--- config.mk ---
export PLATFORM = ihp-sg13g2
export DESIGN_NAME = sys_bridge
export DESIGN_NICKNAME = d
export VERILOG_FILES = /design/src/rtl/sys_bridge_pkg.sv /design/src/rtl/bridge_irq_cell.sv /design/src/rtl/sys_bridge.sv
export SDC_FILE = /design/constraint.sdc
export NUM_CORES = 1
export LEC_CHECK = 0
export ABC_CLOCK_PERIOD_IN_PS = 1500
export BUFFER_PORTS_ARGS = -buffer_cell sg13g2_buf_4
export CORE_MARGIN = 24
export CORE_UTILIZATION = 45
export CTS_BUF_LIST = sg13g2_buf_16
export DETAILED_ROUTE_END_ITERATION = 8
export PLACE_DENSITY_LB_ADDON = 0.05
export SLEW_MARGIN = 15
export SYNTH_ARGS = -nofsm -noshare
export SYNTH_HDL_FRONTEND = slang
export SYNTH_SLANG_ARGS = --single-unit
--- constraint.sdc ---
create_clock -name clk -period 1.5 [get_ports clk]
set_input_delay 0.15 -clock clk [delete_from_list [all_inputs] [get_ports clk]]
set_output_delay 0.15 -clock clk [all_outputs]
set_load 0.1 [all_outputs]
--- src/rtl/sys_bridge_pkg.sv ---
// +----------------------------------------------------------------------+
// | sys_bridge_pkg : shared constants and types for the CPU/IO bridge    |
// | Revision 1.0                                                         |
// +----------------------------------------------------------------------+
`default_nettype none

package sys_bridge_pkg;

   localparam logic [31:0] C_DEV_BASE  = 32'h0000_7F00;
   localparam int unsigned C_DEV_SPAN  = 16;
   localparam logic [31:0] C_CTRL_BASE = 32'h0000_7F80;

   // Control window register index, taken from PrAddr[3:2]
   typedef enum logic [1:0] {
      REG_PEND    = 2'd0,
      REG_MASK    = 2'd1,
      REG_ERRADDR = 2'd2,
      REG_STATUS  = 2'd3
   } ctrl_reg_e;

endpackage

`default_nettype wire

--- src/rtl/bridge_irq_cell.sv ---
// +----------------------------------------------------------------------+
// | bridge_irq_cell : one interrupt line, edge or level, with W1C pend   |
// | Revision 1.0                                                         |
// +----------------------------------------------------------------------+
`default_nettype none

module bridge_irq_cell #(
   parameter bit EDGE = 1'b0
) (
   input  logic clk,
   input  logic reset,
   input  logic i_irq,
   input  logic i_clr,
   output logic o_pend
);

   logic irq_d, irq_q;
   logic pend_d, pend_q;

   always_comb begin
      irq_d = i_irq;
      if (EDGE) begin
         // A new rising edge beats a simultaneous clear
         pend_d = (i_irq & ~irq_q) | (pend_q & ~i_clr);
      end else begin
         pend_d = i_irq;
      end
   end

   // Edge history keeps tracking through reset so a line already high at release is not an edge
   always_ff @(posedge clk) begin
      irq_q <= irq_d;
   end

   always_ff @(posedge clk) begin
      if (reset) begin
         pend_q <= 1'b0;
      end else begin
         pend_q <= pend_d;
      end
   end

   assign o_pend = pend_q;

endmodule

`default_nettype wire

--- src/rtl/sys_bridge.sv ---
// +----------------------------------------------------------------------+
// | sys_bridge : CPU-to-peripheral bridge, window decode, IRQ and errors |
// | Revision 1.0                                                         |
// +----------------------------------------------------------------------+
`default_nettype none

module sys_bridge
   import sys_bridge_pkg::*;
#(
   parameter int unsigned NUM_DEV   = 6,
   parameter logic [31:0] DEV_BASE  = C_DEV_BASE,
   parameter int unsigned DEV_SPAN  = C_DEV_SPAN,
   parameter logic [31:0] CTRL_BASE = C_CTRL_BASE,
   parameter logic [5:0]  IRQ_EDGE  = 6'b000000,
   parameter logic [5:0]  MASK_RST  = 6'b111111
) (
   input  logic                   clk,
   input  logic                   reset,
   input  logic [31:0]            PrAddr,
   input  logic                   PrWE,
   input  logic                   PrRE,
   input  logic [31:0]            PrWD,
   output logic [31:0]            PrRD,
   output logic [31:0]            DevAddr,
   output logic [31:0]            DevWD,
   output logic [NUM_DEV-1:0]     DevWE,
   input  logic [32*NUM_DEV-1:0]  DevRD,
   input  logic [NUM_DEV-1:0]     DevIrq,
   output logic [5:0]             HWInt,
   output logic                   BusErr
);

   logic [NUM_DEV-1:0] dev_hit;
   logic [NUM_DEV-1:0] pend;
   logic [NUM_DEV-1:0] pend_clr;
   logic               ctrl_hit;
   logic               ctrl_wr;
   logic               unmapped;
   logic               err_clr;
   ctrl_reg_e          reg_sel;
   logic [5:0]         pend_ext;
   logic [31:0]        dev_rd;
   logic [31:0]        ctrl_rd;

   logic [5:0]  mask_d, mask_q;
   logic [5:0]  hwint_d, hwint_q;
   logic        err_d, err_q;
   logic        buserr_d, buserr_q;
   logic [31:0] erraddr_d, erraddr_q;

   generate
      for (genvar i = 0; i < NUM_DEV; i++) begin : g_dev
         localparam logic [31:0] LO = DEV_BASE + 32'(i * DEV_SPAN);
         localparam logic [31:0] HI = LO + 32'(DEV_SPAN);

         assign dev_hit[i] = (PrAddr >= LO) && (PrAddr < HI);

         bridge_irq_cell #(
            .EDGE (IRQ_EDGE[i])
         ) u_irq_cell (
            .clk    (clk),
            .reset  (reset),
            .i_irq  (DevIrq[i]),
            .i_clr  (pend_clr[i]),
            .o_pend (pend[i])
         );
      end
   endgenerate

   assign ctrl_hit = (PrAddr[31:4] == CTRL_BASE[31:4]);
   assign reg_sel  = ctrl_reg_e'(PrAddr[3:2]);
   assign ctrl_wr  = PrWE & ctrl_hit;
   assign unmapped = (PrWE | PrRE) & ~(|dev_hit) & ~ctrl_hit;
   assign DevWD    = PrWD;
   assign DevWE    = {NUM_DEV{PrWE}} & dev_hit;

   always_comb begin
      DevAddr = '0;
      dev_rd  = '0;
      for (int i = 0; i < NUM_DEV; i++) begin
         if (dev_hit[i]) begin
            DevAddr = PrAddr - (DEV_BASE + 32'(i) * 32'(DEV_SPAN));
            dev_rd  = DevRD[32*i +: 32];
         end
      end
   end

   always_comb begin
      pend_ext              = '0;
      pend_ext[NUM_DEV-1:0] = pend;
   end

   always_comb begin
      ctrl_rd = '0;
      case (reg_sel)
         REG_PEND:    ctrl_rd = {26'd0, pend_ext};
         REG_MASK:    ctrl_rd = {26'd0, mask_q};
         REG_ERRADDR: ctrl_rd = erraddr_q;
         REG_STATUS:  ctrl_rd = {31'd0, err_q};
         default:     ctrl_rd = '0;
      endcase
   end

   always_comb begin
      PrRD = '0;
      if (|dev_hit) begin
         PrRD = dev_rd;
      end else if (ctrl_hit) begin
         PrRD = ctrl_rd;
      end
   end

   always_comb begin
      pend_clr  = '0;
      mask_d    = mask_q;
      err_d     = err_q;
      erraddr_d = erraddr_q;
      err_clr   = ctrl_wr && (reg_sel == REG_STATUS) && PrWD[0];
      if (ctrl_wr && (reg_sel == REG_PEND)) begin
         pend_clr = PrWD[NUM_DEV-1:0];
      end
      if (ctrl_wr && (reg_sel == REG_MASK)) begin
         mask_d = PrWD[5:0];
      end
      if (err_clr) begin
         err_d = 1'b0;
      end
      // First error address is sticky until ERR is cleared
      if (unmapped) begin
         err_d = 1'b1;
         if (!err_q || err_clr) begin
            erraddr_d = PrAddr;
         end
      end
      hwint_d  = pend_ext & mask_q;
      buserr_d = unmapped;
   end

   always_ff @(posedge clk) begin
      if (reset) begin
         mask_q    <= MASK_RST;
         hwint_q   <= '0;
         err_q     <= 1'b0;
         erraddr_q <= '0;
         buserr_q  <= 1'b0;
      end else begin
         mask_q    <= mask_d;
         hwint_q   <= hwint_d;
         err_q     <= err_d;
         erraddr_q <= erraddr_d;
         buserr_q  <= buserr_d;
      end
   end

   assign HWInt  = hwint_q;
   assign BusErr = buserr_q;

endmodule

`default_nettype wire

==> results of run 1 <==
layout make-up:
cell class	instances	area (µm²)	area share [%]
clock inverter	4	21.77	0.1544
inverter	4	21.77	0.1544
sequential	52	2547	18.06
clock buffer	9	408.2	2.895
multi-input combinational	452	5131	36.38
tie	80	580.6	4.117
timing repair buffer	392	5392	38.24
worst max-delay path, stage by stage:
cell and delay, ns:
sg13g2_buf_4 0.06, sg13g2_nor4_2 0.15, sg13g2_nand4_1 0.20, sg13g2_buf_1 0.13
sg13g2_nor3_2 0.10, sg13g2_buf_2 0.11, sg13g2_and2_1 0.16, sg13g2_and2_1 0.15
sg13g2_buf_8 0.12
cells by family after synthesis:
kind of cell | after synthesis | share of synthesized area, %
AOI/OAI and AO/OA | 153 | 17.32
buffers and inverters | 119 | 10.81
DFF | 52 | 29.76
muxes | 76 | 17.78
other | 2 | 0.1696
and+or+nand+nor | 223 | 24.16
metrics by stage:
| stage | power [µW] | utilization, % |
|---|---|---|
| after floorplan | 2735 | - |
| after global placement | 3033 | 73.16 |
| after detailed placement | 3059 | 73.16 |
| after CTS | 4353 | 75.66 |
| after global routing | 4497 | 77.38 |
| final | 4360 | 77.38 |
worst paths after layout:
path	from	to	slack, ns	depth (start not counted)
max reg2reg	err_q	erraddr_q[9]	0.54	5
min	DevIrq[0]	g_dev[0].u_irq_cell.o_pend	0.14	2
max	PrAddr[19]	DevAddr[2]	0.01	9
min reg2reg	g_dev[0].u_irq_cell.o_pend	HWInt[0]	0.28	2
registers in the layout, indices dropped and copies added, names as in the netlist:
| register | flops |
|---|---|
| erraddr_q | 32 |
| HWInt | 6 |
| err_q | 1 |
| mask_q | 6 |
| g_dev.u_irq_cell.o_pend | 6 |
| BusErr | 1 |
cell usage in the layout, fill, tap and decap left out, types with 5 or more instances in the layout:
cell type and instances:
sg13g2_a21oi_1 82, sg13g2_a221oi_1 5, sg13g2_a22oi_1 33, sg13g2_and2_1 7, sg13g2_and3_1 7, sg13g2_buf_1 66, sg13g2_buf_16 9, sg13g2_buf_2 20
sg13g2_buf_4 274, sg13g2_buf_8 32, sg13g2_dfrbpq_1 52, sg13g2_inv_1 8, sg13g2_mux2_1 67, sg13g2_mux4_1 7, sg13g2_nand2_1 10, sg13g2_nand2b_1 28
sg13g2_nand3_1 28, sg13g2_nor2_1 13, sg13g2_nor2b_1 98, sg13g2_o21ai_1 28, sg13g2_or2_1 9, sg13g2_tiehi 52, sg13g2_tielo 28
power by group:
group          total (µW)  switching (µW)  internal (µW)
Combinational        1090             506            585
Clock                1290             410            880
Sequential           1980            26.9           1950
Total                4360             944           3420
per-layer routing:
| layer | share of wire, % | vias up | GRT usage, % | wire (µm) |
|---|---|---|---|---|
| Metal1 | - | 2833 | - | - |
| Metal2 | 55 | 2584 | 31.58 | 17830 |
| Metal3 | 42 | 153 | 17.96 | 13480 |
| Metal4 | 2.9 | 0 | 0.2090 | 928 |
| Metal5 | 0 | - | 0 | 0 |
repair_timing:
action | CTS | global route
setup buffers | 3 | 2
endpoints found under the setup margin | 31 | 41
gates resized for setup | 1 | 41
pin swaps | 3 | 3
==> implementation parameters, run 1 <==
Parameter                              Value

Run status
  Result of the run    finished, final reports clean

Timing
  Slew of the pin with the lowest slew margin    0.3054 ns
  Setup WS post-layout    0.01499 ns
  Post-route setup TNS    0 ns
  FMAX    673.4 MHz
  Number of endpoints failing setup at the final stage    0
  Post-layout minimum cycle time    1.485 ns
  Headroom to the max-slew limit    87.82%
  Final worst clock skew    0.0009209 ns
  Endpoints failing hold    0
  Setup repair after global routing missed its margin    yes
  Max-slew violations    0
  Worst hold margin    0.1393 ns
  Final Cycle Share    99.00%
  Max-fanout violation count    0

Yosys
  Number of synthesized register bits    52
  Cell Area, Synth    0.008562 mm²
  Post-synthesis cell type count    33
  Top FF cell, synth    sg13g2_dfrbpq_1
  Synthesized instance count    625
  Most numerous cell in the Yosys netlist    sg13g2_buf_1
  Average instance area after synthesis    13.70 µm²
  Post-synthesis cell type with the largest combined area    sg13g2_dfrbpq_1
  Top post-synthesis cells by area    sg13g2_dfrbpq_1, sg13g2_mux2_1, sg13g2_nor2b_1, sg13g2_a21oi_1, sg13g2_buf_1
  Number of synthesis warnings    1
  Sequential area share after synthesis    29.76%
  Synth top cells by count    sg13g2_buf_1, sg13g2_nor2b_1, sg13g2_a21oi_1, sg13g2_mux2_1, sg13g2_dfrbpq_1
  Proportion of netlist area held by the largest area contributor    29.76%

Global route
  Global route overflow    0
  Global router's overall resource usage    12.05%
  Number of antenna violations at the first check in global routing    0
  Wire length of the first global-routing pass    45430 µm
  Pin count of the biggest net entering global routing    9
  Number of global-route vias before repair    5744

Final layout
  Signed area change from the synthesized netlist to the final layout    64.72%
  Number of nets at the end of the flow    1257
  Finished Cell Area    0.01410 mm²
  Non-filler instance count after layout    993
  Ratio of cells with drive above 1 in the final layout    35.65%
  Antenna diode instance count    0
  Final-layout fill cell count    804

Drt
  Mean number of vias per cell    5.609
  Via count of the routed design    5570
  Wire length after detailed routing    32240 µm
  Remaining antenna violation count after routing    0
  DR pass1 iterations    5
  First DRT Iteration DRCs    339
  Remaining design rule violation count    0
  Drt wl/cell    32.46 µm

Run
  # Max-Cap Violations    0

CTS
  Clk root buf    sg13g2_buf_16
  Number of buffers created by CTS    9
  Clock-pin slew reported for the worst setup and hold paths after clock tree synthesis    0.02 ns
  CTS H-Tree Depth    3
  Number of buffers inserted by hold repair at cts    0
  CTS Sinks    52
  Max Buffers Root-to-Sink    2
  Clock tree from TritonCTS    done
  Clock latency on the worst-skew pair    0.16 ns

Floorplan
  Total number of placement rows    35
  Core region area    0.01823 mm²
  Die Span X    185.9 µm
  Effective utilization at floorplan    46.98%
  Floorplan die area    0.03457 mm²
  Y dimension of the die    185.9 µm
  Tap cell count    0
  Count of boundary I/O pins    375

Critical path
  Critical path type    primary input to primary output
  Data arrival time of the critical path    1.34 ns
  WP data required    1.35 ns
  Critical path capture point type    primary output
  Nature of the critical path startpoint    primary input
  Maximum fanout encountered on the critical timing path    4

Placement
  Setup Slack @ Placement    -0.06608 ns
  Gpl congestion    0.5972
  PortBufs    294
  Dpl hpwl    28050 µm
  Inst Count DP    975
  Cell area reported after detailed placement    0.01333 mm²

Worst hold path
  Hold Crit Class    primary input to flip-flop

Power
  Worst vdd rail ir drop    4879 µV
  LEAKAGE    0.3972 µW
  Power per standard cell area    309.1 mW/mm²
Note: power is estimated with default switching activity, not from simulation.
==> run 2: changes to the inputs <==
- ABC_AREA: default -> 1
- CORE_UTILIZATION: 45 -> 43
- PLACE_DENSITY: default -> 0.83
- PLACE_DENSITY_LB_ADDON: 0.05 -> default
==> run 2 against run 1 <==
  * The flow now finishes with violations (setup timing)
  * Non-clock buffer count rose by 39
  * Hold slack worse by 0.0023 ns
  * Utilization grew 9.1 points
  * Total power about the same
  * Design area is 5.5% higher
  * Critical path depth increased by 6
  * Count of clock-buffer cells in the layout unchanged
  * First-iteration DRC count increased by 58%
  * Clock power up 3%
  * Global-route usage up 1.5 points
  * Sequential cell count stayed put
  * Fmax decreased by 10%
==> implementation parameters, run 2 <==
Parameter                              Value

Timing
  Headroom to the max-slew limit    87.91%
  Endpoints failing hold    0
  Post-layout minimum cycle time    1.653 ns
  Setup repair after global routing missed its margin    yes
  Final worst clock skew    0.002073 ns
  Final Cycle Share    110.2%
  Setup WS post-layout    -0.1530 ns
  Max-fanout violation count    0
  Number of endpoints failing setup at the final stage    68
  FMAX    605.0 MHz
  Slew of the pin with the lowest slew margin    0.3031 ns
  Worst hold margin    0.1370 ns
  Max-slew violations    0

Final layout
  Most used cells in the layout excluding fill and tap cells    sg13g2_buf_4, sg13g2_a22oi_1, sg13g2_nand2_1, sg13g2_buf_8, sg13g2_buf_1
  Signed area change from the synthesized netlist to the final layout    91.75%
  Ratio of cells with drive above 1 in the final layout    47.21%
  Leading cell type in the layout, fill and taps excluded    sg13g2_buf_4
  Util after Layout    86.45%
  Flip-flop count of the largest register, all copies and words added    32
  Biggest register    erraddr_q
  Number of nets at the end of the flow    1304
  Final-layout fill cell count    529
  Antenna diode instance count    0

Yosys
  Average instance area after synthesis    12.52 µm²
  Number of synthesis warnings    1
  Number of synthesized register bits    52
  Most numerous cell in the Yosys netlist    sg13g2_a22oi_1
  Sequential area share after synthesis    32.84%
  Synth top cells by count    sg13g2_a22oi_1, sg13g2_buf_1, sg13g2_nand2_1, sg13g2_dfrbpq_1, sg13g2_inv_1
  Post-synthesis cell type count    29
  Proportion of netlist area held by the largest area contributor    32.84%
  Post-synthesis cell type with the largest combined area    sg13g2_dfrbpq_1
  Top post-synthesis cells by area    sg13g2_dfrbpq_1, sg13g2_a22oi_1, sg13g2_buf_1, sg13g2_nand2_1, sg13g2_nand2b_2
  Synthesized instance count    620
  Cell Area, Synth    0.007760 mm²
  Top FF cell, synth    sg13g2_dfrbpq_1

Drt
  Drt wl/cell    35.80 µm
  Mean number of vias per cell    6.030
  Remaining design rule violation count    0
  Metal4 wirelength from detailed routing    3454 µm
  Sum of routed wire segments on Metal2    19110 µm
  DR pass1 iterations    7
  Remaining antenna violation count after routing    0
  Via count of the routed design    6271
  First DRT Iteration DRCs    535
  Wire length on Metal3    14590 µm
  Wire length after detailed routing    37230 µm

CTS
  Clock latency on the worst-skew pair    0.16 ns
  Clk root buf    sg13g2_buf_16
  CTS Sinks    52
  Clock tree from TritonCTS    done
  CTS H-Tree Depth    3
  Number of buffers inserted by hold repair at cts    0
  Number of buffers created by CTS    9
  Max Buffers Root-to-Sink    2
  Clock-pin slew reported for the worst setup and hold paths after clock tree synthesis    0.03 ns

Floorplan
  Die Span X    182.3 µm
  Count of boundary I/O pins    375
  Tap cell count    0
  Total number of placement rows    34
  Y dimension of the die    182.3 µm
  Effective utilization at floorplan    45.09%
  Core region area    0.01721 mm²
  Floorplan die area    0.03325 mm²

Critical path
  WP data required    1.55 ns
  Slowest library cell on the worst path    sg13g2_nor3_2
  Critical path type    primary input to flip-flop
  Critical path capture point type    flip-flop
  Nature of the critical path startpoint    primary input
  Stage delay of the slowest cell on the critical path    0.17 ns
  Data arrival time of the critical path    1.70 ns
  Ordered cell list for the critical path    buf_8 -> nand2_2 -> nor2_2 -> nand2_2 -> nor2_2 -> nor3_2 -> buf_2 -> nor2_1 -> nand2_1 -> nor3_2 -> buf_1 -> buf_4 -> nand3_1 -> nand2_1 -> nor2b_2
  Maximum fanout encountered on the critical timing path    8

Run
  # Max-Cap Violations    0

Placement
  PortBufs    294
  Gpl congestion    0.6431
  Dpl hpwl    28300 µm

Global route
  Number of antenna violations at the first check in global routing    0
  Number of global-route vias before repair    6023
  Wire length of the first global-routing pass    49490 µm
  Global router's overall resource usage    13.59%
  Pin count of the biggest net entering global routing    9
  Global route overflow    0

Run status
  Result of the run    finished with violations
  Violations in the final reports    setup timing

Worst hold path
  Hold Crit Class    primary input to flip-flop

Power
  Worst vdd rail ir drop    6176 µV
  Design Power    4359 µW
  LEAKAGE    0.3586 µW
  Power per standard cell area    293.0 mW/mm²
-- run 2: changes by cell type in the layout (fill, tap and decap cells not counted), moves of 20 or more --
| cell | change |
|---|---|
| sg13g2_mux2_1 | -67 |
| sg13g2_nor2b_2 | +34 |
| sg13g2_inv_1 | +42 |
| sg13g2_nand2_1 | +67 |
| sg13g2_a22oi_1 | +60 |
| sg13g2_buf_4 | -20 |
| sg13g2_nand4_1 | +31 |
| sg13g2_nor2b_1 | -92 |
| sg13g2_nand2b_2 | +30 |
| sg13g2_nand2b_1 | -24 |
| sg13g2_buf_8 | +45 |
| sg13g2_a21oi_1 | -73 |
-- run 2: power breakdown --
part	switching [µW]	internal [µW]	total (µW)
Clock	446	881	1330
Combinational	477	569	1050
Sequential	32.7	1950	1990
-- run 2: stage by stage --
step / std cells / cell area, µm² / setup TNS (ns) / worst slack (ns)
after floorplan: 698 / 8475 / -9.617 / -0.3230
after global placement: 1009 / 13230 / -5.790 / -0.1336
after detailed placement: 1009 / 13230 / -9.225 / -0.2093
after CTS: 1037 / 14580 / -1.226 / -0.08059
after global routing: 1040 / 14880 / -11.55 / -0.2226
final: 1040 / 14880 / -6.435 / -0.1530
-- run 2: path summary, 6_finish.rpt --
path / depth (start not counted) / endpoint / slack (ns) / startpoint
worst max-delay path: 15 / erraddr_q[12] / -0.15 / PrAddr[8]
worst min-delay path: 2 / g_dev[3].u_irq_cell.o_pend / 0.14 / DevIrq[3]
worst max register to register: 7 / erraddr_q[1] / 0.56 / err_q
worst min register to register: 1 / HWInt[2] / 0.32 / g_dev[2].u_irq_cell.o_pend
-- run 2: worst max-delay path: cells and delay by family --
| family | cells | cell delay (ns) |
|---|---|---|
| buffers and inverters | 4 | 0.49 |
| and+or+nand+nor | 11 | 1.06 |
-- run 2: layout make-up --
class	count	area [µm²]	share of cell area, %
Sequential cell	52	2547	17.12
Inverter	52	312.1	2.097
Multi-Input combinational cell	412	4246	28.53
Tie cell	80	580.6	3.902
Timing Repair Buffer	431	6764	45.46
Clock buffer	9	408.2	2.744
Clock inverter	4	21.77	0.1463
-- run 2: logic make-up (layout without fill, tap and decap cells) --
logic type             count (synthesis)  count (layout)  synth area share [%]
AOI/OAI and AO/OA                    115             115                 15.77
other                                  2              80                0.1871
buffers and inverters                154             496                 14.18
and+or+nand+nor                      297             297                 37.03
DFF                                   52              52                 32.84
-- run 2: routing by layer --
metal / part of all wire, % / vias up / track usage, %
Metal5: 0.19 / - / 0
Metal4: 9.3 / 14 / 0.8708
Metal3: 39 / 451 / 19.54
Metal2: 51 / 2940 / 35.91
Metal1: - / 2866 / -
-- run 2: timing repair --
action	4_1_cts	5_1_grt
pin swaps	37	33
cloned	0	0
gates resized for setup	94	37
setup buffers	18	3
setup endpoints to repair	71	80
